`src/rtl/seq_mult_hs.sv`:
```
// Sequential shift-and-add multiplier, signed/unsigned, valid/ready on both sides.
// Optional build macro MULT_EARLY_TERM_EN: leave BUSY as soon as the remaining multiplier is zero.
module seq_mult_hs #(
  parameter int XLEN = 16
) (
  input  logic              clk,
  input  logic              resetn,
  input  logic              in_valid,
  output logic              in_ready,
  input  logic [XLEN-1:0]   a,
  input  logic [XLEN-1:0]   b,
  input  logic              is_signed,
  output logic              out_valid,
  input  logic              out_ready,
  output logic [2*XLEN-1:0] product,
  output logic              busy,
  output logic [1:0]        o_dbg_state
);

  // Handshakes: a transfer happens on a rising edge where valid && ready are both high;
  // in_ready is high only in IDLE, out_valid only in DONE, and both are registered.

  localparam int CW = $clog2(XLEN + 1);
  localparam logic [CW-1:0] CNT_INIT = CW'(XLEN);

  typedef enum logic [1:0] {
    S_IDLE = 2'd0,
    S_BUSY = 2'd1,
    S_DONE = 2'd2
  } state_t;

  state_t              r_state;
  logic [2*XLEN-1:0]   r_mcand;
  logic [XLEN-1:0]     r_mplier;
  logic [2*XLEN-1:0]   r_acc;
  logic [CW-1:0]       r_cnt;
  logic                r_neg;
  logic [2*XLEN-1:0]   r_product;
  logic                r_in_ready;
  logic                r_out_valid;
  logic                r_busy;

  logic [XLEN-1:0]     w_a_mag;
  logic [XLEN-1:0]     w_b_mag;
  logic [2*XLEN-1:0]   w_acc_next;
  logic [XLEN-1:0]     w_mplier_next;
  logic [CW-1:0]       w_cnt_next;
  logic                w_last;
  logic [2*XLEN-1:0]   w_prod_final;

  // Magnitudes are XLEN-bit unsigned, so the most negative operand maps to 2^(XLEN-1) exactly.
  assign w_a_mag       = (is_signed && a[XLEN-1]) ? -a : a;
  assign w_b_mag       = (is_signed && b[XLEN-1]) ? -b : b;
  assign w_acc_next    = r_mplier[0] ? (r_acc + r_mcand) : r_acc;
  assign w_mplier_next = r_mplier >> 1;
  assign w_cnt_next    = r_cnt - 1'b1;
  assign w_prod_final  = r_neg ? -w_acc_next : w_acc_next;

`ifdef MULT_EARLY_TERM_EN
  assign w_last = (w_cnt_next == '0) || (w_mplier_next == '0);
`else
  assign w_last = (w_cnt_next == '0);
`endif

  always_ff @(posedge clk or negedge resetn) begin
    if (!resetn) begin
      r_state     <= S_IDLE;
      r_mcand     <= '0;
      r_mplier    <= '0;
      r_acc       <= '0;
      r_cnt       <= '0;
      r_neg       <= 1'b0;
      r_product   <= '0;
      r_in_ready  <= 1'b1;
      r_out_valid <= 1'b0;
      r_busy      <= 1'b0;
    end else begin
      case (r_state)
        S_IDLE: begin
          if (in_valid && r_in_ready) begin
            r_mcand    <= {{XLEN{1'b0}}, w_a_mag};
            r_mplier   <= w_b_mag;
            r_neg      <= is_signed & (a[XLEN-1] ^ b[XLEN-1]);
            r_acc      <= '0;
            r_cnt      <= CNT_INIT;
            r_in_ready <= 1'b0;
            r_busy     <= 1'b1;
            r_state    <= S_BUSY;
          end
        end
        S_BUSY: begin
          r_acc    <= w_acc_next;
          r_mcand  <= r_mcand << 1;
          r_mplier <= w_mplier_next;
          r_cnt    <= w_cnt_next;
          if (w_last) begin
            // Sign correction folds into the exit edge; no extra cycle.
            r_product   <= w_prod_final;
            r_out_valid <= 1'b1;
            r_busy      <= 1'b0;
            r_state     <= S_DONE;
          end
        end
        S_DONE: begin
          if (r_out_valid && out_ready) begin
            r_out_valid <= 1'b0;
            r_in_ready  <= 1'b1;
            r_state     <= S_IDLE;
          end
        end
        default: begin
          r_out_valid <= 1'b0;
          r_busy      <= 1'b0;
          r_in_ready  <= 1'b1;
          r_state     <= S_IDLE;
        end
      endcase
    end
  end

  assign in_ready    = r_in_ready;
  assign out_valid   = r_out_valid;
  assign busy        = r_busy;
  assign product     = r_product;
  assign o_dbg_state = r_state;

endmodule

```
`config.mk`:
```
export PLATFORM = ihp-sg13g2
export DESIGN_NAME = seq_mult_hs
export DESIGN_NICKNAME = d
export VERILOG_FILES = /design/src/rtl/seq_mult_hs.sv
export SDC_FILE = /design/constraint.sdc
export NUM_CORES = 1
export LEC_CHECK = 0
export BUFFER_PORTS_ARGS = -buffer_cell sg13g2_buf_2
export CORE_ASPECT_RATIO = 1.25
export CORE_MARGIN = 24
export CORE_UTILIZATION = 48
export DETAILED_ROUTE_END_ITERATION = 10
export PLACE_DENSITY = 0.63
export SYNTH_ARGS = -nofsm -noshare
export SYNTH_HDL_FRONTEND = slang
export SYNTH_SLANG_ARGS = --single-unit
```
`constraint.sdc`:
```
create_clock -name clk -period 6.55 [get_ports clk]
set_input_delay 0.3275 -clock clk [delete_from_list [all_inputs] [get_ports clk]]
set_output_delay 0.3275 -clock clk [all_outputs]
set_load 0.02 [all_outputs]
```
# Word level (Yosys, flattened, before mapping)

Cells that the tools add are included.

Logic and storage cells: 64
Output and inout bits: 37
Register bits after elaboration: 123
Input bits: 37

Multiplexer cells: 25
Reductions and logical operators: 14
Add/subtract/negate cells: 5
Equality and inequality tests: 5
Bitwise operators: 5

Operators by type and width:

| kind                  | count |
|---|---|
| $mux W32              | 4 |
| $pmux W32 S2          | 2 |
| $mux W16              | 3 |
| $add A32 B32 Y32      | 1 |
| $neg A16 Y16          | 2 |
| $neg A32 Y32          | 1 |
| $pmux W16 S2          | 1 |
| $reduce_and A3 Y1     | 4 |
| $pmux W5 S2           | 1 |
| $pmux W1 S3           | 3 |
| $mux W1               | 6 |
| $mux W2               | 3 |
| $ne A2 B2 Y1 const B  | 3 |
| $pmux W2 S3           | 1 |
| $reduce_and A2 Y1     | 3 |
| $logic_not A5 Y1      | 1 |
| $mux W5               | 1 |
| $sub A5 B1 Y5 const B | 1 |
| $logic_and A1 B1 Y1   | 4 |
| $not A1 Y1            | 3 |
| $eq A2 B1 Y1 const B  | 1 |
| $eq A2 B2 Y1 const B  | 1 |
| $logic_not A2 Y1      | 1 |
| $reduce_bool A2 Y1    | 1 |
| other kinds (2)       | 2 |

# Depth between registers and ports, before layout

Gate-level depths: netlist of run 1.

Depth after elaboration: 4
Mapped depth: 22

# Worst setup path before layout of run 1

Ideal clock, no wire load.

Kind: reg-to-reg
From: reg r_acc[0]
To: reg r_product[31] (netlist: product[31])
Setup slack: 3.873 ns
Path buffers: 3
Required time: 6.425 ns
Library setup time: 0.125 ns
Arrival time: 2.552 ns
Cell stages (with the launch flop): 19
Path through: dfrbpq_1 > buf_16 > a22oi_1 > buf_4 > or3_1 > buf_4 > a22oi_1 > nand3_1 > a221oi_1 > a21o_2 > a22oi_1 > nor3_2 > nand4_1 > or4_1 > or3_1 > nor4_2 > and3_2 > a21o_2 > nand3_1

Word-level cells in the longest chain between the ends: 4

Ends and longest elaborated chain:

| item                     | RTL line | RTL |
|---|---|---|
| start: declaration       | 35       | `logic [2*XLEN-1:0] r_acc;` |
| start signal: assignment | 92       | `r_acc <= w_acc_next;` |
| $add A32 B32 Y32         | 54       | `assign w_acc_next = r_mplier[0] ? (r_acc + r_mcand) : r_acc;` |
| $mux W32 (*)             | 54       |  |
| $neg A32 Y32             | 57       | `assign w_prod_final = r_neg ? -w_acc_next : w_acc_next;` |
| $mux W32 (*)             | 57       |  |
| end signal: assignment   | 98       | `r_product <= w_prod_final;` |
| end: declaration         | 38       | `logic [2*XLEN-1:0] r_product;` |

Every way passes the cells marked *; elsewhere a longest branch is shown, timed or not.
A chain may end at the register's enable or synchronous reset.

# Worst setup path after layout of run 1

From: reg r_acc[1]
To: reg r_product[31] (netlist: product[31])

Same word-level chain as after synthesis.

==> results_dict.tcl, run 1 <==
set metrics [dict create \
    finClkSkew_ns 0.00883 \
    max-slew-margin-rel_pct 84.3 \
    outcome "finished with violations" \
    rrSetupSlack_ns 3.31 \
    area_growth_pct 10.9 \
    holdPathEnd "in_ready" \
    r2r_cells 16 \
    post-route-period-util_pct 49.4 \
    multi_input_area_mm2 0.00988 \
    rr_endpoint "product[31]" \
    cp-start-kind "flip-flop" \
    fillers 2076 \
    cts.htree.levels 5 \
    grt_use_total_pct 8.74 \
    die_area_mm2 0.0571 \
    drc_errors 0 \
    maxCapViolations 0 \
    vias 9502 \
    dr.pass1.iters 4 \
    core-area_mm2 0.0354 \
    drv_fanout 1 \
    cts_num_sinks 123 \
    fin_nets 1454 \
    rows 55 \
    final_layout_size_suffix_gt1_share_pct 9.51 \
    grt_pass1_vias 9301 \
    ys_seq_area_share_pct 34.5 \
    synthCells 1309 \
    clock_latency_ns 0.37 \
    ys_types 35 \
    critPathMaxFanout 8 \
    path_clk_slew_ns 0.02 \
    final_cell_mix "nand2_1 (135), o21ai_1 (134), dfrbpq_1 (123)" \
    critical_path_class "flip-flop to flip-flop" \
    syn_avg_cell_area_um2 13.3 \
    final-seq-area_mm2 0.00603 \
    antenna_found_initial 0 \
    power.total_mw 4.76 \
    synth_seq_cells 123 \
    required_ns 6.79 \
    fin_crit_ns 3.24 \
    wl_per_cell_um 26.5 \
    fin_cells 1420 \
    ctsHoldBuffers 0 \
    slew_violations 0 \
    start_util_pct 49.3 \
    cts_setup_buffers 0 \
    final-setup-viol-count 0 \
    irDropWorstVdd_v 0.00464 \
    ios 74 \
    whs_path_depth 3 \
    endpoint_kind "flip-flop" \
    root_buffer "buf_8" \
    tightest_slew_ns 0.393 \
    yosysWarnings 1 \
    synth_fp_nets 1346 \
    grt_first_pass_wirelength_mm 59.5 \
    mostFrequentLayoutCell "nand2_1" \
    dpl.cell_count 1366 \
    syn_area_mm2 0.0175 \
    max_freq_mhz 309 \
    post-dp-hpwl_mm 29.5 \
    critical_path_arrival_ns 3.48 \
    io_buffer_count 73 \
    overflow 0 \
    synth-main-ff-cell "dfrbpq_1" \
    grt_max_degree 17 \
    leakagePower_nw 1100 \
    crit-reg2reg-launch "r_acc[1]" \
    drt-initial-drc-count 538 \
    drtAntennaViolNets 0 \
    worstHoldStart "in_valid" \
    viasPerCell 6.69 \
    clockBufferDepth 3 \
    final_util_pct 54.7 \
    fp.dieH_um 261 \
    tap-cell-count 0 \
    cts_tree "done" \
    rsz0062_at_grt "false" \
    gp_congestion 0.495 \
    numCtsBuffers 49 \
    violations "fanout limit" \
    tns_ns 0 \
    antenna_cells 0 \
    fp.dieW_um 219 \
    finalHoldViolations 0 \
    hold_path.class "input pin to flip-flop" \
    cts_resized 0 \
    power.density_mw_per_mm2 246 \
    routed_wl_mm 37.6 \
]
[flip-flops by register name (all words and copies together), names as in the netlist]
| register | count |
|---|---|
| busy | 1 |
| r_cnt | 5 |
| out_valid | 1 |
| o_dbg_state | 2 |
| in_ready | 1 |
| r_acc | 32 |
| product | 32 |
| r_mcand | 32 |
| r_neg | 1 |
| r_mplier | 16 |
[worst max-delay path by stage]
stage | start | endpoint | slack [ns]
after global placement | r_acc[1] | product[31] | 3.48
after detailed placement | r_acc[1] | product[31] | 3.36
after floorplan | r_acc[0] | product[31] | 3.87
after CTS | r_acc[1] | product[31] | 3.34
after global routing | r_acc[1] | product[31] | 3.07
final | r_acc[1] | product[31] | 3.31
[final cells by class]
cell class / count / area share (%)
sequential: 123 / 31.1
multi-input combinational: 976 / 51.0
clock inverter: 5 / 0.141
inverter: 77 / 2.16
clock buffer: 49 / 7.77
timing repair buffer: 190 / 7.80
[metal layers]
layer,vias up,wire (µm),global-route usage (%)
Metal1,4858,-,-
Metal2,4340,20300,22.9
Metal3,299,15200,12.7
Metal4,5,2090,0.504
Metal5,-,30,0
[power by group]
group / internal (mW) / switching (mW) / total [mW]
Clock: 0.725 / 0.297 / 1.02
Sequential: 1.45 / 0.197 / 1.65
Combinational: 0.807 / 1.28 / 2.09
[stage by stage]
step           hold slack, ns  instance area, µm²  worst slack (ns)
2_1_floorplan           0.266               17500              3.87
3_3_place_gp            0.273               17800              3.48
3_5_place_dp            0.275               17800              3.36
4_1_cts                 0.112               19400              3.34
5_1_grt                 0.113               19400              3.07
6_report                0.148               19400              3.31
[kinds of logic (layout without fill, tap and decap cells)]
family,after synthesis,after routing,synth area share [%]
multiplexers,8,8,0.831
AO/OA/AOI/OAI,340,340,20.3
XOR/XNOR,98,98,8.15
AND/OR/NAND/NOR,530,530,27.3
buffers and inverters,210,321,8.93
flip-flops,123,123,34.5
[cells in the mapped netlist (all sizes together) (17+ instances only)]
master  count  area [µm²]
nand2     135         980
o21ai     134        1220
buf       133        1140
dfrbpq    123        6030
nor2       95         689
inv        77         419
xnor2      67         973
a21oi      66         604
a22oi      64         694
nand3      60         544
a21o       41         524
nor3       40         385
nand2b     39         354
a221oi     35         508
xor2       31         450
nor4       27         327
nand4      24         261
and2       23         209
nand3b     20         254
or2        17         154
[critical path: stages (launching register included)]
cell	delay [ns]
dfrbpq_1	0.27
a22oi_1	0.19
o21ai_1	0.20
a221oi_1	0.15
nand2b_1	0.21
a21o_1	0.21
buf_1	0.14
a221oi_1	0.25
nor4_1	0.10
nor4_1	0.17
nand3_1	0.23
or4_1	0.28
or3_1	0.17
nor4_2	0.17
and3_2	0.19
a21o_2	0.11
nand3_1	0.06
Power figures use the tool's default switching activity.
==> inputs of run 2 (changes only) <==
- ABC_AREA: unset -> 1
- PLACE_DENSITY: 0.63 -> 0.67
- clock period: 6.55 -> 2.7 ns (I/O delays scaled with it)
==> run 2 against run 1 <==
The flow finishes with violations (fanout limit, setup timing). Clock power is 140% higher. Register-to-register slack worse by 3.9 ns. Sequential share of layout area is 1.7 points higher. Core utilization up 8.7 points. Clock-buffer cell count is the same. Synthesized area down 19%. Die area shrank 15%. First-iteration DRC count decreased by 25%. Cell count up 2.9%. Sequential cell count unchanged. Critical path depth grew 25. Global-route usage shrank 0.12 points. Largest power group unchanged.
==> results_dict.tcl, run 2 <==
set metrics [dict create \
    outcome "finished with violations" \
    violations "fanout limit, setup timing" \
    drv_fanout 1 \
    finalHoldViolations 0 \
    synth.top_cell.area_share_pct 42.5 \
    synth_most_common_cell "nand2_1" \
    synth_fp_nets 1129 \
    whs_path_depth 4 \
    start_util_pct 48.9 \
    cts_tree "done" \
    syn_area_mm2 0.0142 \
    clock_latency_ns 0.38 \
    crit_family "buffers and inverters" \
    cts_num_sinks 123 \
    core-area_mm2 0.0290 \
    tightest_slew_ns 0.423 \
    post-dp-hpwl_mm 21.5 \
    ys_seq_area_share_pct 42.5 \
    finClkSkew_ns 0.0187 \
    max-slew-margin-rel_pct 83.1 \
    rows 50 \
    fp.dieW_um 202 \
    max_freq_mhz 300 \
    dpl.cell_count 1296 \
    preCtsSetupSlack_ns -0.334 \
    fin_nets 1495 \
    grt_use_total_pct 8.63 \
    crit_path_max_incr_delay_ns 0.18 \
    viasPerCell 5.48 \
    wl_per_cell_um 21.1 \
    yosysWarnings 1 \
    rsz0062_at_grt "true" \
    yosys.area.top_type "dfrbpq_1" \
    final_cell_mix "buf_1 (262), nand2_1 (205), inv_1 (146)" \
    required_ns 2.95 \
    fin_crit_ns 3.33 \
    critical_path_arrival_ns 3.58 \
    fin_cells 1461 \
    cp.buffers_inverters 22 \
    final_layout_size_suffix_gt1_share_pct 15.5 \
    maxCapViolations 0 \
    mostFrequentLayoutCell "buf_1" \
    area_growth_pct 29.5 \
    syn_avg_cell_area_um2 13.0 \
    overflow 0 \
    r2r_cells 41 \
    gp_congestion 0.498 \
    antenna_found_initial 0 \
    yosys-top-cells-area "dfrbpq_1 (42%), nand2_1 (13%), o21ai_1 (8.2%)" \
    hold_path.class "input pin to flip-flop" \
    post-route-period-util_pct 123 \
    synth-main-ff-cell "dfrbpq_1" \
    drtAntennaViolNets 0 \
    worst_slack_ns -0.629 \
    cp_slowest_cell "dfrbpq_2" \
    root_buffer "buf_8" \
    antenna_cells 0 \
    numCtsBuffers 49 \
    path_clk_slew_ns 0.02 \
    endpoint_kind "flip-flop" \
    irDropWorstVdd_v 0.0180 \
    drt-initial-drc-count 404 \
    power.density_mw_per_mm2 612 \
    dr.pass1.iters 5 \
    rr_endpoint "product[11]" \
    cts.htree.levels 5 \
    ios 74 \
    crit_path_frequent_cell "buf_1" \
    slew_violations 0 \
    synthCells 1092 \
    die_area_mm2 0.0485 \
    leakagePower_nw 778 \
    synth_seq_cells 123 \
    drc_errors 0 \
    tap-cell-count 0 \
    crit-reg2reg-launch "r_acc[0]" \
    cp-start-kind "flip-flop" \
    io_buffer_count 73 \
    ys_types 28 \
    critPathMaxFanout 3 \
    holdPathEnd "o_dbg_state[1]" \
    critical_path_class "flip-flop to flip-flop" \
    final-setup-viol-count 16 \
    grt_max_degree 17 \
    grt_first_pass_wirelength_mm 49.7 \
    fp.dieH_um 240 \
    routed_wl_mm 30.8 \
    grt_pass1_vias 8147 \
    rrSetupSlack_ns -0.63 \
    yosys-top-cells-count "nand2_1 (249), inv_1 (143), o21ai_1 (129), dfrbpq_1 (123), nor2_1 (110)" \
    vias 8013 \
    clockBufferDepth 3 \
    hold_slack_ns 0.0336 \
    worstHoldStart "out_ready" \
]
-- run 2: cell types whose count changed after synthesis, moves of 18 or more --
cell      before  now
nand2_1      135  249
buf_1        110   34
inv_1         77  143
a22oi_1       64    2
a21o_1        39    1
a221oi_1      35    0
a21oi_1       65   99
nor3_1        37    6
nand2b_1      39   15
nand4_1       24    0
nor4_1        24    2
and2_1        23    4
nand3b_1      20    2
-- run 2: routing by layer --
layer / wire [µm] / GRT usage, % / vias to the layer above
Metal5: 0 / 0 / -
Metal4: 1570 / 0.478 / 0
Metal3: 12700 / 12.6 / 224
Metal2: 16600 / 22.6 / 3510
Metal1: - / - / 4279
-- run 2: how the worst max path moves through the flow --
stage,startpoint,endpoint,slack [ns],cells after the start
final,r_acc[0],product[11],-0.63,41
after global routing,r_acc[2],product[11],-0.84,37
after CTS,r_acc[0],product[31],-0.29,32
after detailed placement,r_acc[0],product[31],-0.33,33
after global placement,r_acc[0],product[31],-0.27,33
after floorplan,r_acc[0],product[31],-0.14,31
-- run 2: final cells by class --
cell class                 instances  area [µm²]
clock inverter                     5        27.2
timing repair buffer             355        2810
clock buffer                      49        1500
inverter                         143         782
fill                            1549       10600
sequential                       123        6030
multi-input combinational        786        7230
-- run 2: logic make-up (layout without fill, tap and decap cells) --
family | after synthesis | after routing | synth area share [%]
AND/OR/NAND/NOR | 469 | 469 | 25.9
AO/OA/AOI/OAI | 235 | 235 | 15.2
flip-flops | 123 | 123 | 42.5
buffers and inverters | 183 | 552 | 8.00
XOR/XNOR | 82 | 82 | 8.39
-- run 2: power by group --
part           switching [mW]  internal, mW
clock                   0.710          1.76
sequential              0.289          3.60
combinational            2.89          2.00
total                    3.89          7.36
-- run 2: per-stage QoR --
stage	instance area, µm²	setup TNS, ns	total power [mW]	util [%]
global placement	15800	-1.31	7.92	54.3
global route	18400	-9.65	12.0	63.3
finish	18400	-5.34	11.2	63.3
floorplan	14200	-0.334	6.64	-
detailed placement	15800	-1.93	7.98	54.3
CTS	18400	-3.57	11.1	63.6
-- run 2: worst register-to-register path, delay by kind of cell (launching register included) --
kind / cells / stage delay [ns]
AO/OA/AOI/OAI: 3 / 0.28
AND/OR/NAND/NOR: 15 / 1.06
XOR/XNOR: 1 / 0.11
buffers and inverters: 22 / 1.62
flip-flops: 1 / 0.18
-- run 2: what timing repair did --
action	4_1_cts	5_1_grt
setup buffers	198	40
resized for setup	46	27
endpoints found under the hold margin	3	3
cloned	0	0
hold buffers	4	1
pin swaps	13	27
endpoints found under the setup margin	12	28
==> inputs of run 3 (changes only) <==
- ABC_AREA: 1 -> unset
- CTS_CLUSTER_SIZE: unset -> 6
- PLACE_DENSITY: 0.67 -> 0.66
==> run 3 against run 2 <==
The flow still finishes with violations (fanout limit, setup timing). Core utilization down 4.9 points. Worst hold slack worse by 0.0052 ns. Routed wire length up 28%. Global-route usage up 0.38 points. Non-clock buffer count down 35. First-iteration DRC count up 67%. Cell area up 13%. Sequential power up 2%. Cell count up 6.1%. Combinational power up 17%. Critical path type unchanged. Critical endpoint is now product[31].
==> results_dict.tcl, run 3 (synthesized netlist as in run 1, its figures left out) <==
set metrics [dict create \
    dr.pass1.iters 5 \
    cp.buffers_inverters 0 \
    fin_cells 1550 \
    gp_congestion 0.514 \
    violations "fanout limit, setup timing" \
    grt_pass1_vias 9554 \
    rsz0062_at_grt "true" \
    hold_path.class "input pin to asynchronous set/reset pin" \
    fp.dieW_um 219 \
    rrSetupSlack_ns -0.03 \
    viasPerCell 6.48 \
    drc_errors 0 \
    drt-initial-drc-count 673 \
    grt_first_pass_wirelength_mm 61.4 \
    final_cell_mix "buf_1 (208), nand2_1 (135), o21ai_1 (134)" \
    io_buffer_count 73 \
    grt_max_degree 17 \
    final-setup-viol-count 1 \
    design_area_mm2 0.0207 \
    tightest_slew_ns 0.381 \
    slew_violations 0 \
    cts_num_sinks 123 \
    final_util_pct 58.4 \
    final_layout_size_suffix_gt1_share_pct 11.1 \
    cp-start-kind "flip-flop" \
    fin_nets 1584 \
    max-slew-margin-rel_pct 84.8 \
    root_buffer "buf_8" \
    crit_path_max_incr_delay_ns 0.25 \
    area_growth_pct 18.5 \
    worstPathCellList "nor2_1 -> nor3_1 -> a221oi_1 -> nand2b_2 -> a21o_2 -> a221oi_1 -> nor4_1 -> nor4_1 -> nand3_1 -> or4_1 -> or3_1 -> nor4_2 -> and3_2 -> a21o_2 -> nand3_1" \
    cts.htree.levels 5 \
    power.total_mw 12.2 \
    required_ns 2.95 \
    rr_endpoint "product[31]" \
    finClkSkew_ns 0.0136 \
    ios 74 \
    rows 55 \
    start_util_pct 49.3 \
    critical_path_arrival_ns 2.99 \
    outcome "finished with violations" \
    post-dp-hpwl_mm 30.5 \
    worst_slack_ns -0.0320 \
    clockBufferDepth 3 \
    numCtsBuffers 49 \
    fp.dieH_um 261 \
    mostFrequentLayoutCell "buf_1" \
    r2r_cells 15 \
    power.density_mw_per_mm2 587 \
    tap-cell-count 0 \
    tns_ns -0.0320 \
    finalHoldViolations 0 \
    crit-reg2reg-launch "r_mcand[2]" \
    irDropWorstVdd_v 0.0139 \
    dpl.cell_count 1451 \
    routed_wl_mm 39.3 \
    drv_fanout 1 \
    clock_latency_ns 0.37 \
    cp_slowest_cell "a221oi_1" \
    path_clk_slew_ns 0.02 \
    crit_family "simple AND/OR/NAND/NOR gates" \
    antenna_cells 0 \
    leakagePower_nw 1040 \
    overflow 0 \
    vias 10000 \
    critPathMaxFanout 5 \
    wl_per_cell_um 25.3 \
    place_area_mm2 0.0185 \
    die_area_mm2 0.0571 \
    critical_path_class "flip-flop to flip-flop" \
    drtAntennaViolNets 0 \
    maxCapViolations 0 \
    antenna_found_initial 0 \
    critPathLaunch "r_mcand[2]" \
    core-area_mm2 0.0354 \
    endpoint_kind "flip-flop" \
    cts_tree "done" \
    post-route-period-util_pct 101 \
    fin_crit_ns 2.73 \
    max_freq_mhz 366 \
    grt_use_total_pct 9.01 \
]
[run 3: area by class of cell]
| class | instances | area (µm²) |
|---|---|---|
| clock buffers | 49 | 1500 |
| clock inverters | 5 | 27.2 |
| fillers | 1982 | 14700 |
| inverters | 77 | 421 |
| multi-input cells | 976 | 9990 |
| flip-flops and latches | 123 | 6030 |
| repair buffers | 320 | 2720 |
[run 3: metrics by stage]
stage / hold WS [ns] / worst slack [ns]
finish: 0.0284 / -0.0320
detailed placement: 0.275 / -0.0606
floorplan: 0.232 / 0.0231
global placement: 0.272 / 0.0205
global route: 0.00421 / -0.196
CTS: 0.00984 / 0.000960
[run 3: what timing repair did]
action / CTS / global route
hold buffers: 21 / 0
setup buffers: 2 / 22
setup endpoints to repair: 2 / 21
pin swaps: 3 / 47
endpoints found under the hold margin: 20 / 0
resized for setup: 2 / 24
[run 3: worst register-to-register path: cells and delay by family (launching register included)]
family          cells  stage delay, ns
simple gates       11            1.69
compound gates      4            0.72
flops               1            0.21
[run 3: power breakdown]
group | switching [mW] | internal, mW
combinational | 3.37 | 2.35
clock | 0.706 | 1.76
sequential | 0.449 | 3.52
total | 4.53 | 7.63
[run 3: worst max-delay path by stage]
stage	to	slack [ns]	depth (start not counted)
2_1_floorplan	product[31]	0.02	18
4_1_cts	product[31]	0.001	16
6_report	product[31]	-0.03	15
5_1_grt	product[27]	-0.20	17
3_5_place_dp	product[31]	-0.06	16
3_3_place_gp	product[31]	0.02	16
[run 3: routing by layer]
layer | global-route usage (%) | wire, µm | up-vias
Metal1 | - | - | 5122
Metal2 | 24.1 | 21200 | 4539
Metal3 | 12.8 | 15600 | 378
Metal4 | 0.351 | 2460 | 2
Metal5 | 0 | 4 | -
